<file path="config.mk">
export PLATFORM = ihp-sg13g2
export DESIGN_NAME = sr_latch
export DESIGN_NICKNAME = d
export VERILOG_FILES = /design/src/rtl/sr_latch.sv
export SDC_FILE = /design/constraint.sdc
export NUM_CORES = 1
export LEC_CHECK = 0
export BUFFER_PORTS_ARGS = -buffer_cell sg13g2_buf_2
export CORE_AREA = 22 22 85 88
export CTS_BUF_LIST = sg13g2_buf_16
export DETAILED_ROUTE_END_ITERATION = 10
export DIE_AREA = 0 0 107 110
export GPL_TIMING_DRIVEN = 0
export MAX_ROUTING_LAYER = Metal4
export PLACE_DENSITY_LB_ADDON = 0.2
export SLEW_MARGIN = 20
export SYNTH_ARGS = -nofsm -noshare
export SYNTH_HDL_FRONTEND = slang
export SYNTH_SLANG_ARGS = --single-unit
</file>
<file path="constraint.sdc">
create_clock -name clk -period 0.8 [get_ports clk]
set_input_delay 0.16 -clock clk [delete_from_list [all_inputs] [get_ports clk]]
set_output_delay 0.16 -clock clk [all_outputs]
set_load 0.05 [all_outputs]
</file>
<file path="src/rtl/sr_latch.sv">
// Clocked bank of independent set/reset bits with a complementary output,
// a registered s=r=1 flag and a saturating count of illegal requests.
module sr_latch #(
  parameter int WIDTH     = 1,
  parameter int BOTH_MODE = 0,
  parameter int ERR_CNT_W = 8
) (
  input  logic                 clk,
  input  logic                 rst,
  input  logic [WIDTH-1:0]     s,
  input  logic [WIDTH-1:0]     r,
  output logic [WIDTH-1:0]     q,
  output logic [WIDTH-1:0]     q_n,
  output logic                 both,
  output logic [ERR_CNT_W-1:0] err_cnt
);

  logic [WIDTH-1:0]     q_q, q_d;
  logic                 both_q, both_d;
  logic [ERR_CNT_W-1:0] cnt_q, cnt_d;

  function automatic logic [ERR_CNT_W-1:0] sat_inc(input logic [ERR_CNT_W-1:0] v);
    if (v == {ERR_CNT_W{1'b1}}) return v;
    return v + ERR_CNT_W'(1);
  endfunction

  function automatic logic resolve_both(input logic cur);
    case (BOTH_MODE)
      1:       return 1'b1;
      2:       return 1'b0;
      3:       return ~cur;
      default: return cur;
    endcase
  endfunction

  always_comb begin
    q_d = q_q;
    for (int i = 0; i < WIDTH; i++) begin
      case ({s[i], r[i]})
        2'b01:   q_d[i] = 1'b0;
        2'b10:   q_d[i] = 1'b1;
        2'b11:   q_d[i] = resolve_both(q_q[i]);
        default: q_d[i] = q_q[i];
      endcase
    end
    both_d = |(s & r);
    cnt_d  = both_d ? sat_inc(cnt_q) : cnt_q;
  end

  always_ff @(posedge clk or posedge rst) begin
    if (rst) begin
      q_q    <= '0;
      both_q <= 1'b0;
      cnt_q  <= '0;
    end else begin
      q_q    <= q_d;
      both_q <= both_d;
      cnt_q  <= cnt_d;
    end
  end

  // q_n is derived, never stored, so it cannot disagree with q.
  assign q       = q_q;
  assign q_n     = ~q_q;
  assign both    = both_q;
  assign err_cnt = cnt_q;

endmodule

</file>
==> results.sh, run 1 <==
export IMPL_grt_pass1_wl_um=2490
export IMPL_required_ns=0.80
export IMPL_cp_start_kind="flip-flop"
export IMPL_syn_inst=46
export IMPL_ys_warn_count=1
export IMPL_cpPeakStageDelay_ns=0.21
export IMPL_diodes=0
export IMPL_min_delay_start="r"
export IMPL_critPathCaptureType="flip-flop"
export IMPL_max_slew_margin_rel=0.913
export IMPL_ir_drop_uv=13200
export IMPL_maxCapViolCount=0
export IMPL_grt_setup_unrepaired="yes"
export IMPL_dr_total_vias=377
export IMPL_nets=82
export IMPL_taps=0
export IMPL_clk_latency_ns=0.12
export IMPL_holdPathStages=2
export IMPL_grt_max_degree=9
export IMPL_netlist_area_sq_um=851
export IMPL_clk_path_buf_depth=2
export IMPL_wire_per_inst_um=21.9
export IMPL_synth_avg_cell_area_sq_um=18.5
export IMPL_tightest_slew_ns=0.218
export IMPL_die_w_um=107
export IMPL_cts_root_buf="buf_16"
export IMPL_die_h_um=110
export IMPL_setup_viol=1
export IMPL_finClkSkew_ns=0.000571
export IMPL_start_util=0.211
export IMPL_antenna_found_initial=0
export IMPL_metal4_usage=0
export IMPL_cts_sinks=10
export IMPL_metal2_usage=0.0519
export IMPL_grt_pass1_vias=380
export IMPL_final_max_slew_violation_count=0
export IMPL_hold_viol=0
export IMPL_placed_area_sq_um=1000
export IMPL_gp_congestion=0.580
export IMPL_ios=15
export IMPL_drv_fanout=0
export IMPL_ys_types=16
export IMPL_synth_seq_cells=10
export IMPL_fmax_mhz=1240
export IMPL_crit_chain="and4_2, nand3_1, mux2_1"
export IMPL_drt_first_iter_violations=11
export IMPL_layout_common_cells="buf_2, buf_1, dfrbpq_2, inv_1, nand2_1"
export IMPL_violations="setup timing"
export IMPL_vias_per_cell=4.90
export IMPL_period_needed_ns=0.807
export IMPL_dp_hpwl_um=1220
export IMPL_cts_tree="built"
export IMPL_whs_ns=0.203
export IMPL_die_area_sq_um=11800
export IMPL_remaining_drc_errors=0
export IMPL_wl_um=1690
export IMPL_core_sq_um=4040
export IMPL_rrSetupSlack_ns=-0.007
export IMPL_dr_pass1_iters=3
export IMPL_htreeDepth=1
export IMPL_grt_remaining_overflow=0
export IMPL_fin_util=0.306
export IMPL_antenna_left=0
export IMPL_num_rows=17
export IMPL_tns_ns=-0.00719
export IMPL_synth_seq_area_share=0.576
export IMPL_finalInstanceArea_sq_um=1240
export IMPL_use_metal3=0.0341
export IMPL_path_buf_inv=0
export IMPL_track_usage=0.0291
export IMPL_power_per_cell_area_nw_per_um2=1820
export IMPL_reg2reg_from="err_cnt[4]$_DFFE_PP0P_"
export IMPL_hold_path_class="in -> reg"
export IMPL_slowest_stage="and4_2"
export IMPL_r2r_cells=3
export IMPL_clk_pin_slew_ns=0.02
export IMPL_leakage_uw=0.181
export IMPL_post_route_period_util=1.01
export IMPL_synth_nets=50
export IMPL_crit_path_max_fanout=6
export IMPL_drive_gt1_frac=0.364
export IMPL_busiest_layer="Metal2"
export IMPL_cts_buffers_inserted=3
export IMPL_area_growth_pct=45.4
export IMPL_outcome="finished, violations left"
export IMPL_worstHoldEndpoint="q$_DFFE_PP0P_"
export IMPL_worstSetupPathType="reg -> reg"
export IMPL_r2r_end="err_cnt[6]$_DFFE_PP0P_"
export IMPL_layout_commonest_cell="buf_2"
export IMPL_crit_arrival_ns=0.81
export IMPL_numPortBuffers=14
export IMPL_setup_slack_ns=-0.00719
export IMPL_crit_family="simple AND/OR/NAND/NOR gates"
## registers in the layout, summed over array words and instances (netlist names)
register	count
q	1
both	1
err_cnt	8
## where the power goes
part / internal (uW) / total, uW / switching [uW]
clock: 549 / 718 / 169
combinational: 216 / 595 / 379
sequential: 868 / 939 / 72.0
## cells by family after synthesis
family	after synthesis	synth area share
DFF	10	0.576
AOI/OAI and AO/OA	7	0.0746
xor gates and xnor gates	1	0.0171
muxes	4	0.0853
buffers and inverters	7	0.0661
and+or+nand+nor	17	0.181
## synthesized netlist by cell type
cell type | number | area (sq um)
a21oi_1 | 4 | 36.3
buf_8 | 1 | 23.6
and2_1 | 1 | 9.07
inv_1 | 6 | 32.7
xnor2_1 | 1 | 14.5
o21ai_1 | 3 | 27.2
nor2b_1 | 1 | 9.07
nand4_1 | 2 | 21.8
nand2_1 | 6 | 43.5
and3_1 | 1 | 12.7
and4_1 | 1 | 14.5
mux2_1 | 4 | 72.6
nor2_1 | 1 | 7.26
nand2b_1 | 1 | 9.07
nand3_1 | 3 | 27.2
dfrbpq_1 | 10 | 490
## through the flow
stage | power, uW | std cells | setup WS, ns
4_1_cts | 2200 | 67 | -0.0142
5_1_grt | 2340 | 77 | -0.0542
3_3_place_gp | 1460 | 60 | -0.0726
2_1_floorplan | 1310 | 46 | -0.0731
6_report | 2250 | 77 | -0.00719
3_5_place_dp | 1460 | 61 | -0.0570
## worst max path at each step
stage	endpoint	slack [ns]	startpoint	depth (start not counted)
after floorplan	err_cnt[4]$_DFFE_PP0P_	-0.07	err_cnt[0]$_DFFE_PP0P_	4
final	err_cnt[6]$_DFFE_PP0P_	-0.007	err_cnt[4]$_DFFE_PP0P_	3
after global routing	err_cnt[6]$_DFFE_PP0P_	-0.05	err_cnt[4]$_DFFE_PP0P_	3
after global placement	err_cnt[4]$_DFFE_PP0P_	-0.07	r	5
after detailed placement	err_cnt[4]$_DFFE_PP0P_	-0.06	r	5
after CTS	err_cnt[6]$_DFFE_PP0P_	-0.01	err_cnt[3]$_DFFE_PP0P_	3
## worst reg2reg max path: cells and delay by family (launching register included)
kind | cells | stage delay, ns
muxes | 1 | 0.15
DFF | 1 | 0.20
and+or+nand+nor | 2 | 0.34
## per-layer routing
layer   wire length [um]  up-vias
Metal5                 0        -
Metal3               795        0
Metal4                 0        0
Metal1                 -      224
Metal2               895      153
## final cells by class
type,count,area [sq um]
fill,280,2800
sequential,10,504
multi-input combinational,29,307
timing repair buffer,27,229
clock buffer,3,136
inverter,6,32.7
buffer,1,23.6
clock inverter,1,5.44
## what timing repair did
action                                 4_1_cts  5_1_grt
pin swaps                                    3        2
endpoints found under the hold margin        0        0
resized for setup                            1        0
setup endpoints to repair                    3        5
hold buffers                                 0        0
setup buffers                                2       10
(Power assumes the default switching activity.)
==> run 2, diff against run 1 <==
--- a/config.mk
+++ b/config.mk
@@ -7,7 +7,7 @@
 export LEC_CHECK = 0
 export BUFFER_PORTS_ARGS = -buffer_cell sg13g2_buf_2
 export CORE_AREA = 22 22 85 88
-export CTS_BUF_LIST = sg13g2_buf_16
+export CTS_BUF_LIST = sg13g2_buf_8
 export DETAILED_ROUTE_END_ITERATION = 10
 export DIE_AREA = 0 0 107 110
 export GPL_TIMING_DRIVEN = 0
==> run 2 against run 1 <==
  * Clock-buffer cell count did not move
  * Non-clock buffer count did not move
  * Worst hold slack got worse by 0.0066 ns
  * Routed wire length fell by 0.30%
  * Power fell by 13%
  * Sequential cell count did not move
  * Via count rose by 3.4%
  * The run still ends with setup timing unresolved
  * Fmax fell by 0.12%
  * Highest routed layer is now Metal4
  * Cell area fell by 4.8%
  * First-iteration DRC count rose by 45%
  * Critical path depth did not move
==> results.sh, run 2 (same netlist as run 1, synthesis figures left out) <==
export IMPL_outcome="finished, violations left"
export IMPL_violations="setup timing"
export IMPL_layout_commonest_cell="buf_2"
export IMPL_metal2_usage=0.0519
export IMPL_wire_per_inst_um=21.9
export IMPL_nets=82
export IMPL_max_slew_margin_rel=0.913
export IMPL_hold_path_class="in -> reg"
export IMPL_clk_pin_slew_ns=0.03
export IMPL_cts_tree="built"
export IMPL_worstHoldEndpoint="q$_DFFE_PP0P_"
export IMPL_worstSetupPathType="reg -> reg"
export IMPL_numPortBuffers=14
export IMPL_crit_arrival_ns=0.82
export IMPL_use_metal3=0.0350
export IMPL_die_area_sq_um=11800
export IMPL_metal4_usage=0
export IMPL_finClkSkew_ns=0.000953
export IMPL_clk_latency_ns=0.13
export IMPL_required_ns=0.81
export IMPL_cts_sinks=10
export IMPL_htreeDepth=1
export IMPL_grt_pass1_wl_um=2510
export IMPL_remaining_drc_errors=0
export IMPL_track_usage=0.0295
export IMPL_cts_hold_buf=0
export IMPL_gp_congestion=0.580
export IMPL_min_delay_start="r"
export IMPL_diodes=0
export IMPL_area_growth_pct=38.4
export IMPL_die_h_um=110
export IMPL_antenna_left=0
export IMPL_setup_viol=1
export IMPL_tightest_slew_ns=0.218
export IMPL_start_util=0.211
export IMPL_cts_root_buf="buf_8"
export IMPL_cp_start_kind="flip-flop"
export IMPL_holdPathStages=2
export IMPL_drv_fanout=0
export IMPL_maxCapViolCount=0
export IMPL_leakage_uw=0.183
export IMPL_critPathCaptureType="flip-flop"
export IMPL_clk_path_buf_depth=2
export IMPL_drt_first_iter_violations=16
export IMPL_crit_path_max_fanout=6
export IMPL_r2r_cells=3
export IMPL_grt_setup_unrepaired="yes"
export IMPL_wl_um=1690
export IMPL_largest_reg_flops=8
export IMPL_power_uw=1960
export IMPL_ir_drop_uv=8220
export IMPL_grt_max_degree=9
export IMPL_dp_hpwl_um=1220
export IMPL_final_max_slew_violation_count=0
export IMPL_core_sq_um=4040
export IMPL_grt_pass1_vias=380
export IMPL_dr_pass1_iters=4
export IMPL_setup_slack_ns=-0.00815
export IMPL_ios=15
export IMPL_grt_remaining_overflow=0
export IMPL_power_per_cell_area_nw_per_um2=1670
export IMPL_period_needed_ns=0.808
export IMPL_hold_viol=0
export IMPL_cts_buffers_inserted=3
export IMPL_drive_gt1_frac=0.364
export IMPL_num_rows=17
export IMPL_post_route_period_util=1.01
export IMPL_dr_total_vias=390
export IMPL_vias_per_cell=5.06
export IMPL_fmax_mhz=1240
export IMPL_rrSetupSlack_ns=-0.008
export IMPL_antenna_found_initial=0
export IMPL_reg2reg_from="err_cnt[4]$_DFFE_PP0P_"
export IMPL_taps=0
export IMPL_r2r_end="err_cnt[6]$_DFFE_PP0P_"
export IMPL_busiest_layer="Metal2"
export IMPL_die_w_um=107
export IMPL_layout_common_cells="buf_2, buf_1, dfrbpq_2, inv_1, nand2_1"
export IMPL_fin_util=0.291
run 2: where the power goes:
part | switching, uW | total (uW) | internal, uW
logic | 379 | 606 | 227
clock network | 137 | 417 | 280
registers | 72.7 | 939 | 866
run 2: how the worst max path moves through the flow:
| stage | start | to | cells past startpoint |
|---|---|---|---|
| 6_report | err_cnt[4]$_DFFE_PP0P_ | err_cnt[6]$_DFFE_PP0P_ | 3 |
| 5_1_grt | err_cnt[4]$_DFFE_PP0P_ | err_cnt[6]$_DFFE_PP0P_ | 3 |
| 3_3_place_gp | r | err_cnt[4]$_DFFE_PP0P_ | 5 |
| 2_1_floorplan | err_cnt[0]$_DFFE_PP0P_ | err_cnt[4]$_DFFE_PP0P_ | 4 |
| 4_1_cts | err_cnt[3]$_DFFE_PP0P_ | err_cnt[6]$_DFFE_PP0P_ | 3 |
| 3_5_place_dp | r | err_cnt[4]$_DFFE_PP0P_ | 5 |
run 2: what timing repair did:
action                                  CTS  global route
endpoints found under the setup margin    3             7
gates resized for setup                   1             1
hold endpoints to repair                  0             0
cloned                                    0             0
pin swaps                                 3             2
setup buffers                             2            10
run 2: layer usage:
metal,wire length [um],part of all wire,up-vias
Metal5,0,0,-
Metal4,12,0.0071,0
Metal3,803,0.48,4
Metal2,869,0.52,160
Metal1,-,-,226
run 2: layout make-up:
| cell class | count | area (sq um) |
|---|---|---|
| clock buffer | 3 | 70.8 |
| sequential | 10 | 504 |
| fill | 286 | 2860 |
| multi-input combinational | 29 | 307 |
| buffer | 1 | 23.6 |
| timing repair buffer | 27 | 234 |
| inverter | 6 | 32.7 |
| clock inverter | 1 | 5.44 |
run 2: through the flow:
step / hold WS (ns) / TNS, ns / cells / cell area, sq um / setup WS [ns]
after global routing: 0.205 / -0.127 / 77 / 1180 / -0.0556
after global placement: 0.294 / -0.161 / 60 / 992 / -0.0726
final: 0.196 / -0.00815 / 77 / 1180 / -0.00815
after floorplan: 0.231 / -0.193 / 46 / 865 / -0.0731
after detailed placement: 0.298 / -0.124 / 61 / 1000 / -0.0570
after CTS: 0.192 / -0.0156 / 67 / 1090 / -0.0156
run 2: critical path, cell delays in order (launching register included):
cell and delay [ns]:
dfrbpq_2 0.20, and4_2 0.21, nand3_1 0.13, mux2_1 0.15
==> run 3, diff against run 2 <==
==> constraint.sdc (replaced) <==
create_clock -name clk -period 0.9 [get_ports clk]
set_input_delay 0.18 -clock clk [delete_from_list [all_inputs] [get_ports clk]]
set_output_delay 0.18 -clock clk [all_outputs]
set_load 0.05 [all_outputs]
==> run 3 against run 2 <==
  * The flow now finishes without violations
  * Core utilization shrank 2.6 points
  * Combinational power shrank 30%
  * Setup slack improved by 0.061 ns
  * Via count is 13% lower
  * Sequential share of layout area is 3.7 points higher
  * Die area is the same
==> results.sh, run 3 (same netlist as run 1, synthesis figures left out) <==
export IMPL_outcome="complete, no violations"
export IMPL_antenna_left=0
export IMPL_fmax_mhz=1180
export IMPL_power_per_cell_area_nw_per_um2=1540
export IMPL_gp_congestion=0.580
export IMPL_die_w_um=107
export IMPL_nets=70
export IMPL_post_route_period_util=0.941
export IMPL_htreeDepth=1
export IMPL_critPathCaptureType="flip-flop"
export IMPL_cpPeakStageDelay_ns=0.22
export IMPL_period_needed_ns=0.847
export IMPL_taps=0
export IMPL_clk_latency_ns=0.12
export IMPL_clkPwrFrac=0.219
export IMPL_p_sw_uw=488
export IMPL_track_usage=0.0264
export IMPL_num_rows=17
export IMPL_diodes=0
export IMPL_slowest_stage="dfrbpq_2"
export IMPL_grt_max_degree=9
export IMPL_p_seq_frac=0.524
export IMPL_cts_setup_buffers=0
export IMPL_crit_path_max_fanout=6
export IMPL_setup_viol=0
export IMPL_drv_fanout=0
export IMPL_hold_viol=0
export IMPL_power_uw=1650
export IMPL_vias_per_cell=5.22
export IMPL_finalInstanceArea_sq_um=1070
export IMPL_area_growth_pct=26.0
export IMPL_grt_setup_unrepaired="no"
export IMPL_layout_commonest_cell="buf_2"
export IMPL_largest_reg_flops=8
export IMPL_core_sq_um=4040
export IMPL_die_area_sq_um=11800
export IMPL_crit_arrival_ns=0.85
export IMPL_start_util=0.211
export IMPL_cp_start_kind="flip-flop"
export IMPL_ios=15
export IMPL_wl_um=1470
export IMPL_ir_drop_uv=4000
export IMPL_drive_gt1_frac=0.369
export IMPL_clk_path_buf_depth=2
export IMPL_layout_common_cells="buf_2, inv_1, nand2_1, dfrbpq_1, dfrbpq_2"
export IMPL_tightest_slew_ns=0.210
export IMPL_place_ws_ns=0.0210
export IMPL_cts_buffers_inserted=3
export IMPL_required_ns=0.91
export IMPL_leakage_uw=0.188
export IMPL_crit_chain="and4_2, nand3_1, mux2_1"
export IMPL_remaining_drc_errors=0
export IMPL_dp_cells=61
export IMPL_wire_per_inst_um=22.7
export IMPL_p_comb_frac=0.257
export IMPL_finClkSkew_ns=0.00157
export IMPL_maxCapViolCount=0
export IMPL_drt_first_iter_violations=9
export IMPL_die_h_um=110
export IMPL_numPortBuffers=14
export IMPL_internal_power_uw=1160
export IMPL_placed_area_sq_um=994
export IMPL_dr_pass1_iters=2
export IMPL_cts_root_buf="buf_8"
export IMPL_final_max_slew_violation_count=0
export IMPL_tns_ns=0
export IMPL_cts_tree="built"
export IMPL_grt_remaining_overflow=0
export IMPL_clk_pin_slew_ns=0.03
export IMPL_grt_pass1_wl_um=2250
export IMPL_max_slew_margin_rel=0.916
export IMPL_worstSetupPathType="reg -> reg"
export IMPL_fin_cells=65
export IMPL_hold_path_class="in -> reg"
export IMPL_setup_slack_ns=0.0528
export IMPL_dr_total_vias=339
export IMPL_cts_sinks=10
export IMPL_antenna_found_initial=0
export IMPL_p_sw_frac=0.296
export IMPL_grt_pass1_vias=350
run 3: final timing paths:
path	from	endpoint	slack [ns]	depth (start not counted)
min in group asynchronous	rst	err_cnt[7]$_DFFE_PP0P_	0.30	2
max in group asynchronous	rst	err_cnt[3]$_DFFE_PP0P_	0.33	3
worst min register to register	err_cnt[0]$_DFFE_PP0P_	err_cnt[0]$_DFFE_PP0P_	0.31	2
worst max register to register	err_cnt[1]$_DFFE_PP0P_	err_cnt[6]$_DFFE_PP0P_	0.05	3
worst max-delay path	err_cnt[1]$_DFFE_PP0P_	err_cnt[6]$_DFFE_PP0P_	0.05	3
worst min-delay path	r	q$_DFFE_PP0P_	0.21	2
run 3: cell type report:
cell class                      count  area [sq um]
Buffer                              1          23.6
Fill cell                         295          2970
Clock buffer                        3          70.8
Multi-Input combinational cell     29           307
Timing Repair Buffer               15           134
Sequential cell                    10           499
Inverter                            6          32.7
Clock inverter                      1          5.44
run 3: metal layers:
metal	routed length, um	global-route usage	share of wire	vias up
Metal1	-	-	-	200
Metal2	760	0.0462	0.52	137
Metal3	698	0.0315	0.47	2
Metal4	15	0	0.010	0
Metal5	0	-	0	-
run 3: worst max-delay path: cells and delay by family (launching register included):
family / cells / cell delay, ns
simple gates: 2 / 0.35
flops: 1 / 0.22
mux: 1 / 0.16
run 3: per-stage QoR:
| step | hold slack (ns) | util |
|---|---|---|
| finish | 0.211 | 0.265 |
| global placement | 0.305 | 0.244 |
| floorplan | 0.251 | - |
| detailed placement | 0.309 | 0.246 |
| CTS | 0.210 | 0.265 |
| global route | 0.231 | 0.265 |
run 3: what timing repair did:
action / CTS / global route
gates resized for setup: 0 / 1
setup endpoints to repair: 0 / 1
hold buffers: 0 / 0
run 3: power groups by stage:
stage / registers, uW / logic (uW) / clock network [uW]
after CTS: 868 / 428 / 375
after detailed placement: 872 / 428 / 0
after floorplan: 1040 / 122 / 0
after global placement: 865 / 427 / 0
after global routing: 880 / 448 / 392
final: 864 / 424 / 362
